Note: the PDK is modified. The flow below ran on ASAP7 with modified .lib files, in which the cells' delays, pin capacitances and power were randomly rescaled. The results are therefore not those of the original ASAP7. The other PDK files (.lef, .gds, wire RC) are unchanged.

===== src/rtl/ttr_pkg.sv =====
// Shared types and helpers for the truth-table reader (truth_table_reader, ttr_settle_timer).
package ttr_pkg;

    typedef enum logic [1:0] {
        ST_IDLE   = 2'd0,
        ST_SETTLE = 2'd1,
        ST_SAMPLE = 2'd2,
        ST_DONE   = 2'd3
    } ttr_state_e;

    localparam int unsigned TTR_SETTLE_CYCLES_DEF = 4;

    function automatic int unsigned n_rows(input int unsigned n_in);
        return 32'd1 << n_in;
    endfunction

endpackage


===== src/rtl/ttr_settle_timer.sv =====
// Loadable up-counter; term_o pulses while enabled on the cycle the count reaches TERM_CNT-1.
module ttr_settle_timer #(
    parameter int unsigned CNT_W    = 8,
    parameter int unsigned TERM_CNT = 4
) (
    input  logic             clk,
    input  logic             rst,
    input  logic             load_i,
    input  logic [CNT_W-1:0] load_val_i,
    input  logic             en_i,
    output logic             term_o
);

    localparam logic [CNT_W-1:0] TERM_VAL = CNT_W'(TERM_CNT - 1);

    logic [CNT_W-1:0] cnt_q, cnt_d;

    always_comb begin
        cnt_d = cnt_q;
        if (load_i) begin
            cnt_d = load_val_i;
        end else if (en_i) begin
            cnt_d = cnt_q + 1'b1;
        end
    end

    always_ff @(posedge clk or posedge rst) begin
        if (rst) begin
            cnt_q <= '0;
        end else begin
            cnt_q <= cnt_d;
        end
    end

    assign term_o = en_i && (cnt_q == TERM_VAL);

endmodule


===== src/rtl/truth_table_reader.sv =====
// Sweeps all DUT input rows, samples the output per row and compares the code to an expected value.
// Optional macro TTR_STABILITY_CHECK_EN adds per-row glitch detection on the unstable port.
module truth_table_reader
    import ttr_pkg::*;
#(
    parameter  int unsigned N_IN          = 3,
    parameter  int unsigned SETTLE_CYCLES = TTR_SETTLE_CYCLES_DEF,
    parameter  int unsigned CNT_W         = 8,
    localparam int unsigned N_ROWS        = n_rows(N_IN)
) (
    input  logic              clk,
    input  logic              rst,
    input  logic              start,
    input  logic [N_ROWS-1:0] expected,
    output logic [N_IN-1:0]   stim,
    input  logic              dut_out,
    output logic              busy,
    output logic              done,
    output logic [N_ROWS-1:0] code,
    output logic              match,
    output logic [N_ROWS-1:0] unstable
);

    localparam logic [N_IN-1:0] LAST_ROW = N_IN'(N_ROWS - 1);

    ttr_state_e        state_q, state_d;
    logic [N_IN-1:0]   row_q, row_d;
    logic [N_IN-1:0]   stim_q, stim_d;
    logic [N_ROWS-1:0] code_q, code_d;
    logic [N_ROWS-1:0] exp_q, exp_d;
    logic              match_q, match_d;
    logic              tmr_load, tmr_en, tmr_term;

`ifdef TTR_STABILITY_CHECK_EN
    logic [N_ROWS-1:0] unst_q, unst_d;
    logic              cap_q;
`endif

    ttr_settle_timer #(
        .CNT_W    (CNT_W),
        .TERM_CNT (SETTLE_CYCLES)
    ) u_timer (
        .clk        (clk),
        .rst        (rst),
        .load_i     (tmr_load),
        .load_val_i ('0),
        .en_i       (tmr_en),
        .term_o     (tmr_term)
    );

    always_comb begin
        state_d  = state_q;
        row_d    = row_q;
        stim_d   = stim_q;
        code_d   = code_q;
        exp_d    = exp_q;
        match_d  = match_q;
        tmr_load = 1'b0;
        tmr_en   = 1'b0;
`ifdef TTR_STABILITY_CHECK_EN
        unst_d   = unst_q;
`endif
        case (state_q)
            ST_IDLE: begin
                if (start) begin
                    exp_d    = expected;
                    code_d   = '0;
                    match_d  = 1'b0;
                    row_d    = '0;
                    stim_d   = '0;
                    tmr_load = 1'b1;
                    state_d  = ST_SETTLE;
`ifdef TTR_STABILITY_CHECK_EN
                    unst_d   = '0;
`endif
                end
            end
            ST_SETTLE: begin
                tmr_en = 1'b1;
                if (tmr_term) begin
                    state_d = ST_SAMPLE;
                end
            end
            ST_SAMPLE: begin
                code_d[row_q] = dut_out;
                tmr_load      = 1'b1;
`ifdef TTR_STABILITY_CHECK_EN
                if (cap_q != dut_out) begin
                    unst_d[row_q] = 1'b1;
                end
`endif
                if (row_q == LAST_ROW) begin
                    // Match is resolved on entry to DONE so it is valid alongside the done pulse.
`ifdef TTR_STABILITY_CHECK_EN
                    match_d = (code_d == exp_q) && !(|unst_d);
`else
                    match_d = (code_d == exp_q);
`endif
                    state_d = ST_DONE;
                end else begin
                    row_d   = row_q + 1'b1;
                    stim_d  = row_d;
                    state_d = ST_SETTLE;
                end
            end
            ST_DONE: begin
                state_d = ST_IDLE;
            end
            default: begin
                state_d = ST_IDLE;
            end
        endcase
    end

    always_ff @(posedge clk or posedge rst) begin
        if (rst) begin
            state_q <= ST_IDLE;
            row_q   <= '0;
            stim_q  <= '0;
            code_q  <= '0;
            exp_q   <= '0;
            match_q <= 1'b0;
        end else begin
            state_q <= state_d;
            row_q   <= row_d;
            stim_q  <= stim_d;
            code_q  <= code_d;
            exp_q   <= exp_d;
            match_q <= match_d;
        end
    end

`ifdef TTR_STABILITY_CHECK_EN
    always_ff @(posedge clk or posedge rst) begin
        if (rst) begin
            unst_q <= '0;
            cap_q  <= 1'b0;
        end else begin
            unst_q <= unst_d;
            if ((state_q == ST_SETTLE) && tmr_term) begin
                cap_q <= dut_out;
            end
        end
    end

    assign unstable = unst_q;
`else
    assign unstable = '0;
`endif

    assign stim  = stim_q;
    assign busy  = (state_q != ST_IDLE);
    assign done  = (state_q == ST_DONE);
    assign code  = code_q;
    assign match = match_q;

endmodule


===== config.mk =====
export PLATFORM = asap7
export DESIGN_NAME = truth_table_reader
export DESIGN_NICKNAME = d
export VERILOG_FILES = /design/src/rtl/ttr_pkg.sv /design/src/rtl/ttr_settle_timer.sv /design/src/rtl/truth_table_reader.sv
export SDC_FILE = /design/constraint.sdc
export NUM_CORES = 1
export LEC_CHECK = 0
export ABC_AREA = 1
export BUFFER_PORTS_ARGS = -buffer_cell BUFx2_ASAP7_75t_R
export CAP_MARGIN = 20
export CORE_UTILIZATION = 62
export CORNER = TC
export CTS_CLUSTER_DIAMETER = 10
export CTS_CLUSTER_SIZE = 30
export DETAILED_ROUTE_END_ITERATION = 12
export PLACE_DENSITY_LB_ADDON = 0.1
export SKIP_CTS_REPAIR_TIMING = 1
export SLEW_MARGIN = 30
export SYNTH_ARGS = -nofsm -noshare
export SYNTH_HDL_FRONTEND = slang
export SYNTH_SLANG_ARGS = --single-unit
export TC_NLDM_LIB_FILES = /design/modified/asap7sc7p5t_AO_RVT_TT_nldm_211120.lib /design/modified/asap7sc7p5t_INVBUF_RVT_TT_nldm_220122.lib /design/modified/asap7sc7p5t_OA_RVT_TT_nldm_211120.lib /design/modified/asap7sc7p5t_SIMPLE_RVT_TT_nldm_211120.lib /design/modified/asap7sc7p5t_SEQ_RVT_TT_nldm_220123.lib

===== constraint.sdc =====
# times in ps, capacitances in fF
create_clock -name clk -period 490 [get_ports clk]
set_clock_uncertainty 15 [all_clocks]
set_input_delay 73.5 -clock clk [delete_from_list [all_inputs] [get_ports clk]]
set_output_delay 73.5 -clock clk [all_outputs]
set_load 2 [all_outputs]

===== asap7_excerpts/config.mk =====
# Excerpt of asap7/config.mk
# The design's config.mk overrides what is set with ?=.
export DONT_USE_CELLS          = *x1p*_ASAP7* *xp*_ASAP7*
export DONT_USE_CELLS          += SDF* ICG*
export PLACE_DENSITY ?= 0.60
export MIN_ROUTING_LAYER       ?= M2
export MIN_CLK_ROUTING_LAYER   ?= M4
export MAX_ROUTING_LAYER       ?= M7

===== asap7_excerpts/tech.lef =====
# Excerpt of asap7/lef/asap7_tech_1x_201209.lef
LAYER M2
  TYPE ROUTING ;
  DIRECTION HORIZONTAL ;
  WIDTH 0.018 ;
  PITCH 0.045 0.036 ;
END M2
LAYER M3
  TYPE ROUTING ;
  DIRECTION VERTICAL ;
  PITCH 0.036 ;
  WIDTH 0.018 ;
END M3
LAYER M4
  TYPE ROUTING ;
  DIRECTION HORIZONTAL ;
  PITCH 0.048 ;
  WIDTH 0.024 ;
END M4
LAYER M5
  TYPE ROUTING ;
  DIRECTION VERTICAL ;
  PITCH 0.048 ;
  WIDTH 0.024 ;
END M5
LAYER M6
  TYPE ROUTING ;
  DIRECTION HORIZONTAL ;
  PITCH 0.064 ;
  WIDTH 0.032 ;
END M6
LAYER M7
  TYPE ROUTING ;
  DIRECTION VERTICAL ;
  PITCH 0.064 ;
  WIDTH 0.032 ;
  TYPE ROUTING ;
  DIRECTION VERTICAL ;
END M7
# Excerpt of asap7/lef/asap7sc7p5t_28_R_1x_220121a.lef
SITE asap7sc7p5t
  CLASS CORE ;
  SIZE 0.054 BY 0.270 ;
END asap7sc7p5t

===== asap7_excerpts/setRC.tcl =====
# Excerpt of asap7/setRC.tcl
# kohm/um and fF/um, for estimates until the routed wires are extracted.
set_layer_rc -layer M2 -resistance 4.62311E-02 -capacitance 1.84542E-01
set_layer_rc -layer M3 -resistance 3.63251E-02 -capacitance 1.53955E-01
set_layer_rc -layer M4 -resistance 2.03083E-02 -capacitance 1.89434E-01
set_layer_rc -layer M5 -resistance 1.93005E-02 -capacitance 1.71593E-01
set_layer_rc -layer M6 -resistance 1.18619E-02 -capacitance 1.76146E-01
set_layer_rc -layer M7 -resistance 1.25311E-02 -capacitance 1.47030E-01
set_wire_rc -signal -resistance 3.23151E-02 -capacitance 1.73323E-01
set_wire_rc -clock -resistance 5.13971E-02 -capacitance 1.44549E-01

===== asap7_excerpts/modified/cells.lib =====
/* modified .lib (not the original values) */
/* An excerpt, not the whole library; the values are the modified ones that the flow read. Cells:
   for some kinds of gate, the type with the most total area after synthesis (run 1). Some cells of
   the worst setup path after synthesis (run 1) are included. Delay tables are given for some arcs
   of that path, cut to the rows and columns near its slews and loads. The other tables are samples,
   cut to their first index points. All files have the units and conditions of the first. Everything
   else is left out. */
/* /design/modified/asap7sc7p5t_AO_RVT_TT_nldm_211120.lib (modified) */
library (asap7sc7p5t_AO_RVT_TT_nldm_211120) {
  delay_model : table_lookup;
  capacitive_load_unit (1,ff);
  leakage_power_unit : "1pW";
  time_unit : "1ps";
  voltage_unit : "1V";
  input_threshold_pct_fall : 50;
  input_threshold_pct_rise : 50;
  nom_voltage : 0.7;
  output_threshold_pct_fall : 50;
  output_threshold_pct_rise : 50;
  slew_lower_threshold_pct_fall : 10;
  slew_lower_threshold_pct_rise : 10;
  slew_upper_threshold_pct_fall : 90;
  slew_upper_threshold_pct_rise : 90;
  lu_table_template (delay_template_7x7_x1) {
    variable_1 : input_net_transition;
    variable_2 : total_output_net_capacitance;
  }
  power_lut_template (power_template_7x7_x1) {
    variable_1 : input_transition_time;
    variable_2 : total_output_net_capacitance;
  }
  cell (AO31x2_ASAP7_75t_R) {
    area : 0.23328;
    pin (Y) {
      direction : output;
      function : "(A1 * A2 * A3) + (B)";
      timing () {
        related_pin : "A1";
        timing_sense : positive_unate;
        timing_type : combinational;
        cell_rise (delay_template_7x7_x1) {
          index_1 ("5, 10");
          index_2 ("1.44, 2.88, 5.76");
          values ( \
            "13.5799, 16.003, 20.2012", \
            "14.4688, 16.8869, 21.085" \
          );
        }
      }
    }
    pin (A1) {
      direction : input;
      capacitance : 0.886048;
    }
    pin (A2) {
      direction : input;
      capacitance : 0.824752;
    }
    pin (A3) {
      direction : input;
      capacitance : 0.81652;
    }
    pin (B) {
      direction : input;
      capacitance : 0.72942;
    }
  }
  cell (AOI21x1_ASAP7_75t_R) {
    area : 0.11664;
    leakage_power () {
      value : 107.915;
    }
    pin (Y) {
      direction : output;
      function : "(!A1 * !B) + (!A2 * !B)";
      internal_power () {
        related_pin : "B";
        when : "(!A1 * !A2)";
        rise_power (power_template_7x7_x1) {
          index_1 ("5, 10, 20");
          index_2 ("0.36, 0.72");
          values ( \
            "0.200389, 0.203507", \
            "0.19585, 0.199729", \
            "0.195644, 0.195595" \
          );
        }
      }
    }
    pin (A1) {
      direction : input;
      capacitance : 0.890016;
    }
    pin (A2) {
      direction : input;
      capacitance : 0.770631;
    }
    pin (B) {
      direction : input;
      capacitance : 0.907496;
    }
  }
}
/* /design/modified/asap7sc7p5t_INVBUF_RVT_TT_nldm_220122.lib (modified) */
library (asap7sc7p5t_INVBUF_RVT_TT_nldm_211120) {
  lu_table_template (delay_template_7x7_x1) {
    variable_1 : input_net_transition;
    variable_2 : total_output_net_capacitance;
  }
  cell (BUFx2_ASAP7_75t_R) {
    area : 0.0729;
    leakage_power () {
      value : 122.783;
    }
    pin (Y) {
      direction : output;
      function : "A";
      timing () {
        related_pin : "A";
        timing_sense : positive_unate;
        timing_type : combinational;
        cell_rise (delay_template_7x7_x1) {
          index_1 ("5, 10");
          index_2 ("5.76, 11.52, 23.04");
          values ( \
            "23.6219, 33.9249, 54.2659", \
            "25.259, 35.5007, 55.8192" \
          );
        }
      }
    }
    pin (A) {
      direction : input;
      capacitance : 0.390024;
    }
  }
  cell (INVx1_ASAP7_75t_R) {
    area : 0.04374;
    leakage_power () {
      value : 42.9734;
    }
    pin (Y) {
      direction : output;
      function : "!A";
      timing () {
        related_pin : "A";
        timing_sense : negative_unate;
        timing_type : combinational;
        cell_rise (delay_template_7x7_x1) {
          index_1 ("5, 10, 20");
          index_2 ("0.72, 1.44");
          values ( \
            "5.66386, 8.06982", \
            "7.13348, 9.52504", \
            "9.50642, 12.5203" \
          );
        }
      }
    }
    pin (A) {
      direction : input;
      capacitance : 0.626127;
    }
  }
}
/* /design/modified/asap7sc7p5t_OA_RVT_TT_nldm_211120.lib (modified) */
library (asap7sc7p5t_OA_RVT_TT_nldm_211120) {
  lu_table_template (delay_template_7x7_x1) {
    variable_1 : input_net_transition;
    variable_2 : total_output_net_capacitance;
  }
  cell (OAI21x1_ASAP7_75t_R) {
    area : 0.11664;
    leakage_power () {
      value : 126.077;
    }
    pin (Y) {
      direction : output;
      function : "(!A1 * !A2) + (!B)";
      timing () {
        related_pin : "A2";
        timing_sense : negative_unate;
        timing_type : combinational;
        cell_fall (delay_template_7x7_x1) {
          index_1 ("5, 10, 20");
          index_2 ("0.72, 1.44, 2.88");
          values ( \
            "6.82643, 8.62356, 12.1745", \
            "7.86933, 9.68179, 13.2518", \
            "9.56243, 11.6084, 15.3531" \
          );
        }
      }
    }
    pin (A1) {
      direction : input;
      capacitance : 0.967788;
    }
    pin (A2) {
      direction : input;
      capacitance : 0.828672;
    }
    pin (B) {
      direction : input;
      capacitance : 1.0881;
    }
  }
}
/* /design/modified/asap7sc7p5t_SIMPLE_RVT_TT_nldm_211120.lib (modified) */
library (asap7sc7p5t_SIMPLE_RVT_TT_nldm_211120) {
  lu_table_template (delay_template_7x7_x1) {
    variable_1 : input_net_transition;
    variable_2 : total_output_net_capacitance;
  }
  power_lut_template (power_template_7x7_x1) {
    variable_1 : input_transition_time;
    variable_2 : total_output_net_capacitance;
  }
  cell (AND2x2_ASAP7_75t_R) {
    area : 0.08748;
    pin (Y) {
      direction : output;
      function : "(A * B)";
      timing () {
        related_pin : "B";
        timing_sense : positive_unate;
        timing_type : combinational;
        cell_rise (delay_template_7x7_x1) {
          index_1 ("10, 20");
          index_2 ("1.44, 2.88");
          values ( \
            "14.0981, 16.5138", \
            "16.1404, 18.5382" \
          );
        }
      }
    }
    pin (A) {
      direction : input;
      capacitance : 0.420494;
    }
    pin (B) {
      direction : input;
      capacitance : 0.4579;
    }
  }
  cell (AND3x1_ASAP7_75t_R) {
    area : 0.08748;
    leakage_power () {
      value : 72.5472;
    }
    pin (Y) {
      direction : output;
      function : "(A * B * C)";
    }
    pin (A) {
      direction : input;
      capacitance : 0.513087;
    }
    pin (B) {
      direction : input;
      capacitance : 0.481123;
    }
    pin (C) {
      direction : input;
      capacitance : 0.480492;
    }
  }
  cell (AND4x1_ASAP7_75t_R) {
    area : 0.10206;
    pin (Y) {
      direction : output;
      function : "(A * B * C * D)";
      timing () {
        related_pin : "D";
        timing_sense : positive_unate;
        timing_type : combinational;
        cell_rise (delay_template_7x7_x1) {
          index_1 ("10, 20, 40");
          index_2 ("0.72, 1.44, 2.88");
          values ( \
            "20.4329, 23.2201, 27.8974", \
            "21.4771, 24.2598, 28.9339", \
            "23.2197, 26.0391, 30.7296" \
          );
        }
      }
    }
    pin (A) {
      direction : input;
      capacitance : 0.517319;
    }
    pin (B) {
      direction : input;
      capacitance : 0.480693;
    }
    pin (C) {
      direction : input;
      capacitance : 0.477894;
    }
    pin (D) {
      direction : input;
      capacitance : 0.493968;
    }
  }
  cell (NAND2x1_ASAP7_75t_R) {
    area : 0.08748;
    leakage_power () {
      value : 59.3031;
    }
    pin (Y) {
      direction : output;
      function : "(!A) + (!B)";
      timing () {
        related_pin : "A";
        timing_sense : negative_unate;
        timing_type : combinational;
        cell_rise (delay_template_7x7_x1) {
          index_1 ("5, 10, 20");
          index_2 ("0.72, 1.44, 2.88");
          values ( \
            "9.75447, 12.5408, 17.9754", \
            "11.3669, 14.2448, 19.6612", \
            "14.8057, 17.6292, 23.1128" \
          );
        }
      }
    }
    pin (A) {
      direction : input;
      capacitance : 0.910968;
    }
    pin (B) {
      direction : input;
      capacitance : 0.911105;
    }
  }
  cell (NOR2x1_ASAP7_75t_R) {
    area : 0.08748;
    leakage_power () {
      value : 54.1614;
    }
    pin (Y) {
      direction : output;
      function : "(!A * !B)";
      timing () {
        related_pin : "A";
        timing_sense : negative_unate;
        timing_type : combinational;
        cell_rise (delay_template_7x7_x1) {
          index_1 ("5, 10, 20");
          index_2 ("0.72, 1.44, 2.88");
          values ( \
            "7.78677, 10.1407, 14.778", \
            "9.04829, 11.4208, 16.0822", \
            "11.0512, 13.6912, 18.3776" \
          );
        }
      }
      internal_power () {
        related_pin : "B";
        rise_power (power_template_7x7_x1) {
          index_1 ("5, 10");
          index_2 ("0.72, 1.44, 2.88");
          values ( \
            "0.193869, 0.197668, 0.200399", \
            "0.187722, 0.193569, 0.195191" \
          );
        }
      }
    }
    pin (A) {
      direction : input;
      capacitance : 0.911238;
    }
    pin (B) {
      direction : input;
      capacitance : 0.925634;
    }
  }
  cell (OR3x2_ASAP7_75t_R) {
    area : 0.10206;
    leakage_power () {
      value : 140.961;
    }
    pin (Y) {
      direction : output;
      function : "(A) + (B) + (C)";
      timing () {
        related_pin : "A";
        timing_sense : positive_unate;
        timing_type : combinational;
        cell_rise (delay_template_7x7_x1) {
          index_1 ("5, 10");
          index_2 ("1.44, 2.88");
          values ( \
            "10.8921, 13.1973", \
            "12.1448, 14.4453" \
          );
        }
      }
    }
    pin (A) {
      direction : input;
      capacitance : 0.402193;
    }
    pin (B) {
      direction : input;
      capacitance : 0.374756;
    }
    pin (C) {
      direction : input;
      capacitance : 0.39472;
    }
  }
  cell (TIEHIx1_ASAP7_75t_R) {
    area : 0.04374;
    leakage_power () {
      value : 0.482258;
    }
    pin (H) {
      direction : output;
      function : "1";
    }
  }
}
/* /design/modified/asap7sc7p5t_SEQ_RVT_TT_nldm_220123.lib (modified) */
library (asap7sc7p5t_SEQ_RVT_TT_nldm_220123) {
  lu_table_template (delay_template_7x7) {
    variable_1 : input_net_transition;
    variable_2 : total_output_net_capacitance;
  }
  power_lut_template (passive_power_template_7x1) {
    variable_1 : input_transition_time;
  }
  cell (DFFASRHQNx1_ASAP7_75t_R) {
    area : 0.37908;
    leakage_power () {
      value : 213.531;
    }
    pin (QN) {
      direction : output;
      function : "IQN";
      timing () {
        related_pin : "CLK";
        timing_sense : non_unate;
        timing_type : rising_edge;
        cell_rise (delay_template_7x7) {
          index_1 ("5, 10");
          index_2 ("0.72, 1.44");
          values ( \
            "35.3873, 38.9661", \
            "36.5774, 40.155" \
          );
        }
      }
    }
    pin (CLK) {
      direction : input;
      capacitance : 0.421238;
      internal_power () {
        when : "(!D * !RESETN * !SETN * !QN)";
        rise_power (passive_power_template_7x1) {
          index_1 ("5, 10, 20");
          values ( \
            "0.157538, 0.155824, 0.152945" \
          );
        }
      }
    }
    pin (D) {
      direction : input;
      capacitance : 0.511128;
    }
    pin (RESETN) {
      direction : input;
      capacitance : 0.673209;
    }
    pin (SETN) {
      direction : input;
      capacitance : 0.9823;
    }
    ff (IQN,IQNN) {
      clear : "!SETN";
      clocked_on : "CLK";
      next_state : "!D";
      preset : "!RESETN";
    }
  }
}

# results with the modified .lib
After elaboration in Yosys (flattened, before gate mapping)
Cells that the tools add are included.
- flip-flop bits (word level): 30
- input port bits: 12
- output and inout port bits: 22
- logic and storage cells: 51
- add/sub/neg operators: 2
- magnitude comparators: 2
- reductions and logical operators: 11
- mux-type cells: 20
- eq/ne operators: 10
- operators with widths (kind ; number):
    $mux W8 ; 3
    $pmux W8 S2 ; 1
    $add A8 B1 Y8 const B ; 1
    $bwmux W8 ; 1
    $eq A8 B2 Y1 const B ; 1
    $eq A8 B8 Y1 ; 1
    $ne A2 B2 Y1 const B ; 4
    $pmux W2 S4 ; 1
    $mux W2 ; 3
    $mux W3 ; 2
    $pmux W3 S2 ; 1
    $reduce_and A2 Y1 ; 3
    $reduce_and A3 Y1 ; 2
    $reduce_bool A2 Y1 ; 3
    $mux W1 ; 5
    $eq A2 B2 Y1 const B ; 2
    $lt A3 B4 Y1 const B ; 1
    $pmux W1 S2 ; 2
    $add A3 B1 Y3 const B ; 1
    $demux W1 S3 ; 1
    $eq A3 B3 Y1 const B ; 1
    $ge A3 B1 Y1 const B ; 1
    $eq A2 B1 Y1 const B ; 1
    $logic_and A1 B1 Y1 ; 2
    $logic_not A2 Y1 ; 1

Depth between registers and ports, before layout
Gate-level depths: netlist (run 1).
- depth in word-level cells: 8
- gate-level depth with buffers: 8

Hierarchy
Synthesis (run 1) repeated with hierarchy kept, for this count alone.
- cell total of the unflattened synthesis: 244
- area total of the unflattened synthesis: 31.974 µm²
- by module, submodules not included (module ; area each (µm²) ; seq. area each (µm²) ; instances ; cells an instance):
    truth_table_reader ; 22.745 ; 8.340 ; 1 ; 176
    ttr_settle_timer ; 9.229 ; 3.033 ; 1 ; 68

Least setup slack after synthesis (run 1)
No wires, ideal clock.
- kind: in2reg
- from: input dut_out
- to: register match_q, in the netlist match
- stages on the path: 6
- arrival: 162.3 ps
- path buffers: 1
- required time: 462.3 ps
- setup slack: 300.0 ps
- cells stage by stage: BUFx2 AND4x1 OAI21x1 AOI22x1 AND2x2 AO31x2
- word-level cells in the longest chain between the ends: 4
- RTL lines (what ; RTL line ; text):
    start: declaration ; truth_table_reader.sv:16 ; input logic dut_out,
    $bwmux W8 ; truth_table_reader.sv:85 ; code_d[row_q] = dut_out;
    $eq A8 B8 Y1 ; truth_table_reader.sv:97 ; match_d = (code_d == exp_q);
    $mux W1 ; truth_table_reader.sv:92 ; if (row_q == LAST_ROW) begin
    $pmux W1 S2 ; truth_table_reader.sv:63 ; case (state_q)
    end signal: assignment ; truth_table_reader.sv:129 ; match_q <= match_d;
    end: declaration ; truth_table_reader.sv:31 ; logic match_q, match_d;
No other way between the ends. The select of a mux whose other input is x is not followed.
A chain may end at the register's enable or synchronous reset.

Worst setup path in the final report (run 1)
- from: register stim_q[2], in the netlist stim[2]
- to: output stim[2]
- RTL lines (what ; RTL line ; text):
    start: declaration ; truth_table_reader.sv:28 ; logic [N_IN-1:0] stim_q, stim_d;
    start signal: assignment ; truth_table_reader.sv:126 ; stim_q <= stim_d;
    end: declaration ; truth_table_reader.sv:15 ; output logic [N_IN-1:0] stim,
No word-level cell between the ends.

The excerpt's cells in the synthesized netlist (run 1)
- instances and area (library cell ; number ; area (µm²)):
    DFFASRHQNx1 ; 30 ; 11.372
    NOR2x1 ; 23 ; 2.012
    AOI21x1 ; 16 ; 1.866
    INVx1 ; 37 ; 1.618
    BUFx2 ; 18 ; 1.312
    AND3x1 ; 12 ; 1.050
    AND2x2 ; 8 ; 0.700
    OAI21x1 ; 6 ; 0.700
    NAND2x1 ; 7 ; 0.612
    AND4x1 ; 4 ; 0.408
    AO31x2 ; 1 ; 0.233
    OR3x2 ; 1 ; 0.102
    TIEHIx1 ; 1 ; 0.044
    types not in the excerpt (17) ; 73 ; 8.252
    total ; 237 ; 30.283

Cell delays on the worst setup path before layout (run 1)
No wires, ideal clock.
- kind: in2reg
- arrival at the input port: 73.5 ps
- arc by arc (library cell ; timing arc ; edge in and out ; input transition (ps) ; output load (fF) ; cell delay (ps) ; output arrival (ps)):
    BUFx2 ; A to Y ; rise to rise ; 0.0 ; 6.86 ; 24.0 ; 97.5
    AND4x1 ; D to Y ; rise to rise ; 29.9 ; 0.83 ; 22.8 ; 120.2
    OAI21x1 ; A2 to Y ; rise to fall ; 10.6 ; 0.96 ; 8.6 ; 128.8
    AOI22x1 ; A2 to Y ; fall to rise ; 11.1 ; 0.46 ; 8.0 ; 136.8
    AND2x2 ; B to Y ; rise to rise ; 10.3 ; 0.88 ; 13.2 ; 150.0
    AO31x2 ; A1 to Y ; rise to rise ; 6.3 ; 0.51 ; 12.3 ; 162.3
- arrival: 162.3 ps
- required time: 462.3 ps
- setup slack: 300.0 ps

# results with the modified .lib
==> qor.yml, run 1 <==
floorplan:
  rows: 25
  die_area_sq_um: 80.78
  fp.dieW_um: 8.988
  io_pins: 34
  fp.coreArea_sq_um: 46.66
  die_h_um: 8.988
  start_util_pct: 64.91
grt:
  overflow: 0
  grt_usage_pct: 8.477
  m2_usage_pct: 20.39
  grt_busiest_layer: "M2"
  use_m3_pct: 15.77
  m4_usage_pct: 2.991
  first_global_vias: 1853
  grt_pass1_wl_um: 852
  grt_max_degree: 31
synthesis:
  synth_xor_area_share_pct: 0
  syn_area_per_cell_sq_um: 0.1278
  ys.flop_type: "DFFASRHQNx1"
  synth_comb_area_leader: "compound AO/OA/AOI/OAI gates"
  netlist_instances: 237
  async_flop_share_pct: 100.0
  synthAdderAreaFrac_pct: 0
  yosysMostFrequentCell: "INVx1"
  synthDistinctLibCells: 30
  synth-seq-cells: 30
  ys_top_cells_by_area: "DFFASRHQNx1 (38%), NOR2x1 (6.6%), AOI21x1 (6.2%), AO21x1 (5.5%), INVx1 (5.3%)"
  yosysWarnings: 1
  synth_top_area_share_pct: 37.55
  yosysTopAreaCell: "DFFASRHQNx1"
  yosysSeqAreaShare_pct: 37.55
  synth_compound_area_share_pct: 26.72
  synth_commonest_cells: "INVx1 (37), DFFASRHQNx1 (30), NOR2x1 (23), AO21x1 (19), BUFx2 (18)"
  yosys.area_share.simple_pct: 18.73
  synth_area_sq_um: 30.28
final_layout:
  nets: 287
  areaGrowthSynthToFinish_pct: 8.569
  diodes: 0
  drive_above_1_share_pct: 21.74
  finalInstanceArea_sq_um: 32.88
clocking:
  cts_tree: "done"
  cts_buffers: 5
  ctsHtreeMaxLevel: 2
  clockRootBuffer: "BUFx2"
  path_clk_slew_ps: 26
  clk_latency_ps: 42
  clock_sinks: 30
  clockBufferDepth: 2
pwr:
  power.density_mw_per_mm2: 2310
  p_leak_nw: 20.03
  vdd_drop_max_mv: 0.7161
  power_mw: 0.07594
placement:
  dp_hpwl_um: 398.1
  dpl_cell_area_sq_um: 32.22
  port_buffers: 25
  place.gp.congestion: 0.5361
  place_ws_ps: 251.4
critical_path:
  max_stage_delay_ps: 66
  critPathMaxFanout: 15
  path_class: "register to primary output"
  crit_required_ps: 402
  arrival_ps: 200
  path_cells: "INVx1 > BUFx2"
  cpMaxStageDelayCell: "DFFASRHQNx1"
  worst_setup_path_end_kind: "primary output"
  cp-start-kind: "register"
drt:
  postRouteAntennaNets: 0
  routedWlPerCell_um: 1.632
  vias: 2085
  drt_pass1_iterations: 3
  drcViolationCount: 0
  drtIter0Drc: 53
  viasPerCell: 6.396
  drt_wl_total_um: 532
timing:
  tightest_slew_ps: 194.0
  timing.fmax_ghz: 3.464
  fin_crit_sh_pct: 58.92
  finalSetupViolations: 0
  whs_ps: 23.04
  slew_violations: 0
  relSlewSlack_pct: 39.37
  rsz0062_at_grt: "false"
  fin_ws_ps: 201.3
  period_needed_ps: 288.7
  finalHoldViolations: 0
  setup_tns_ps: 0
job:
  max_cap_violations: 0
status:
  outcome: "finished clean"
min_path:
  min_path_type: "register to register"
## area by class of cell
cell class                      instances  area [sq um]
Fill cell                             265         13.78
Multi-Input combinational cell        130         13.76
Sequential cell                        30         11.37
Inverter                               45         2.143
Timing Repair Buffer                   25         1.823
Tie cell                               38         1.662
Tap cell                               50         1.458
Clock buffer                            6        0.5103
Clock inverter                          2        0.1458
## worst paths after layout
check                      slack (ps)                          from  depth (start not counted)                           end
hold reg to reg                    23  u_timer.cnt_q[6]$_DFFE_PP0P_                          1  u_timer.cnt_q[6]$_DFFE_PP0P_
min in group asynchronous          73                           rst                          2          exp_q[6]$_DFFE_PP0P_
setup reg to reg                  259           stim[2]$_DFFE_PP0P_                          6             match$_DFFE_PP0P_
setup / recovery                  201           stim[2]$_DFFE_PP0P_                          2                       stim[2]
max in group asynchronous         359                           rst                          2           stim[0]$_DFFE_PP0P_
hold / removal                     23  u_timer.cnt_q[6]$_DFFE_PP0P_                          1  u_timer.cnt_q[6]$_DFFE_PP0P_
## per-stage QoR
| step | utilization (%) | instances |
|---|---|---|
| floorplan | - | 273 |
| global placement | 69.06 | 318 |
| detailed placement | 69.06 | 318 |
| CTS | 70.47 | 326 |
| global route | 70.47 | 326 |
| finish | 70.47 | 326 |
## where the power goes
| group | leakage [nW] | total, mW | switching, mW | internal [mW] |
|---|---|---|---|---|
| Sequential | 3.79 | 0.0299 | 0.000353 | 0.0295 |
| Combinational | 15.6 | 0.00887 | 0.00662 | 0.00224 |
| Clock | 0.620 | 0.0372 | 0.0243 | 0.0128 |
## layer usage
layer | routed length, um | share of wire, % | up-vias
M4 | 57 | 11 | 21
M2 | 203 | 38 | 1130
M6 | 0 | 0 | 0
M7 | 0 | 0 | -
M5 | 14 | 2.6 | 0
M1 | - | - | 799
M3 | 256 | 48 | 135
## layout by cell type (no fill, tap or decap), types with 6 or more instances in the layout
cell type / netlist / final
AO32x1: 11 / 11
AOI211x1: 8 / 8
NAND2x1: 7 / 7
TIELOx1: 1 / 8
OAI21x1: 6 / 6
AO21x1: 19 / 19
INVx1: 37 / 37
AND3x1: 12 / 12
AND2x2: 8 / 8
TIEHIx1: 1 / 30
AOI21x1: 16 / 16
DFFASRHQNx1: 30 / 30
NOR2x1: 23 / 23
BUFx2: 18 / 30
## critical path, delay by kind of cell (launching register included)
kind / cells / cell delay [ps]
buffers and inverters: 2 / 89
DFF: 1 / 66
## sequential cells by signal, summed over array words and instances (netlist names)
name,count
u_timer.cnt_q,8
code,8
match,1
stim,3
state_q,2
exp_q,8
## cells by family (layout without fill, tap and decap cells)
| logic type | after synthesis | after routing |
|---|---|---|
| compound gates | 69 | 69 |
| other cells | 2 | 38 |
| flops | 30 | 30 |
| simple gates | 61 | 61 |
| buf+inv | 75 | 78 |
No activity file was read; power rests on OpenSTA's default activity.
==> run 2, diff against run 1 <==
Settings changed: CORE_UTILIZATION 62 to 58.
Clock period 490 ps to 300 ps, I/O delays scaled along.
# results with the modified .lib
==> qor.yml, run 2 (synthesized netlist as in run 1, its figures left out) <==
status:
  outcome: "finished clean"
final_layout:
  fill_cells: 314
  nets: 294
  final_common_cell: "INVx1"
  finalNonFillerCells: 335
  diodes: 0
  final_cell_mix: "INVx1 (37), BUFx2 (36), DFFASRHQNx1 (30), TIEHIx1 (30), NOR2x1 (23)"
  drive_above_1_share_pct: 23.67
  finalInstanceArea_sq_um: 33.48
  areaGrowthSynthToFinish_pct: 10.54
clocking:
  ctsHtreeMaxLevel: 2
  clockRootBuffer: "BUFx2"
  clockBufferDepth: 2
  clock_sinks: 30
  path_clk_slew_ps: 25
  clk_latency_ps: 42
  cts_tree: "done"
  cts_buffers: 5
critical_path:
  path_class: "register to primary output"
  r2r_slack_ps: 72
  worst_setup_path_end_kind: "primary output"
  r2r-end: "match$_DFFE_PP0P_"
  arrival_ps: 202
  crit_required_ps: 240
  setup.worst_path.end: "stim[2]"
  critPathMaxFanout: 15
  rr_startpoint: "stim[2]$_DFFE_PP0P_"
  cp-start-kind: "register"
  crit_start: "stim[2]$_DFFE_PP0P_"
  reg2reg_depth: 6
drt:
  postRouteAntennaNets: 0
  viasPerCell: 6.090
  routedWlPerCell_um: 1.540
  drtIter0Drc: 28
  vias: 2040
  drt_pass1_iterations: 3
  drt_wl_total_um: 516
  drcViolationCount: 0
floorplan:
  start_util_pct: 60.06
  io_pins: 34
  fp.dieW_um: 9.225
  fp.coreArea_sq_um: 50.42
  die_area_sq_um: 85.10
  rows: 26
  die_h_um: 9.225
placement:
  dpl_cell_area_sq_um: 32.37
  place.gp.congestion: 0.5412
  dpl.cell_count: 321
  port_buffers: 25
  dp_hpwl_um: 399.4
pwr:
  pwr-share-clk_pct: 48.1
  pwr-share-seq_pct: 39.3
  swShare_pct: 38.28
  p_leak_nw: 20.51
  power.density_mw_per_mm2: 3709
  internal-power_mw: 0.07661
  p_comb_share_pct: 12.6
  vdd_drop_max_mv: 1.300
  power_mw: 0.1241
  power.switching_mw: 0.04752
timing:
  setup_tns_ps: 0
  rsz0062_at_grt: "false"
  finalSetupViolations: 0
  relSlewSlack_pct: 63.48
  period_needed_ps: 262.1
  timing.fmax_ghz: 3.815
  tightest_slew_ps: 116.9
  finalHoldViolations: 0
  slew_violations: 0
  fin_crit_sh_pct: 87.37
grt:
  m2_usage_pct: 19.05
  m4_usage_pct: 2.901
  grt_max_degree: 19
  grt_usage_pct: 7.710
  grt_busiest_layer: "M2"
  use_m3_pct: 13.87
  overflow: 0
  grt_pass1_wl_um: 847
  first_global_vias: 1902
min_path:
  min_path_type: "input port to register"
job:
  max_cap_violations: 0
run 2: cell types whose count changed in the layout (fill, tap and decap cells not counted):
cell | before | now
BUFx2 | 30 | 36
BUFx3 | 0 | 1
BUFx4 | 0 | 1
INVx4 | 1 | 0
run 2: cell type report:
cell class	count	area, sq um	area share, %
clock inverter	1	0.05832	0.1742
multi-input combinational	130	13.76	41.11
sequential	30	11.37	33.97
clock buffer	7	0.6124	1.829
timing repair buffer	32	2.347	7.012
tap	52	1.516	4.530
tie	38	1.662	4.965
inverter	45	2.143	6.402
run 2: power groups by stage:
stage / Clock (mW) / Combinational, mW / Sequential, mW
6_report: 0.0597 / 0.0156 / 0.0488
5_1_grt: 0.0643 / 0.0168 / 0.0488
4_1_cts: 0.0610 / 0.0145 / 0.0488
3_5_place_dp: 0 / 0.0145 / 0.0503
3_3_place_gp: 0 / 0.0144 / 0.0504
2_1_floorplan: 0 / 0.0125 / 0.0503
run 2: worst min path at each step:
stage / from / end / slack [ps] / cells past startpoint
global route: expected[0] / exp_q[0]$_DFFE_PP0P_ / 0.4 / 2
finish: expected[0] / exp_q[0]$_DFFE_PP0P_ / 2 / 2
global placement: u_timer.cnt_q[6]$_DFFE_PP0P_ / u_timer.cnt_q[6]$_DFFE_PP0P_ / 23 / 1
CTS: expected[1] / exp_q[1]$_DFFE_PP0P_ / 1 / 2
floorplan: u_timer.cnt_q[6]$_DFFE_PP0P_ / u_timer.cnt_q[6]$_DFFE_PP0P_ / 21 / 1
detailed placement: u_timer.cnt_q[6]$_DFFE_PP0P_ / u_timer.cnt_q[6]$_DFFE_PP0P_ / 23 / 1
run 2: worst max-delay path, cell delays in order, from the launching register on:
cell and delay, ps:
DFFASRHQNx1 67, INVx1 56, BUFx2 34
run 2: routing by layer:
layer	vias up	share of wire (%)	wire, um
M4	19	9.3	48
M6	0	0	0
M3	123	46	235
M7	-	0	0
M1	813	-	-
M5	0	2.7	14
M2	1085	42	217
run 2: per-stage QoR:
step / hold slack (ps) / utilization (%) / worst slack (ps)
floorplan: 20.99 / - / 128.2
global placement: 22.99 / 64.20 / 80.21
detailed placement: 23.31 / 64.20 / 76.58
CTS: 1.436 / 65.53 / 40.19
global route: 0.3592 / 66.40 / 31.18
finish: 1.665 / 66.40 / 37.88
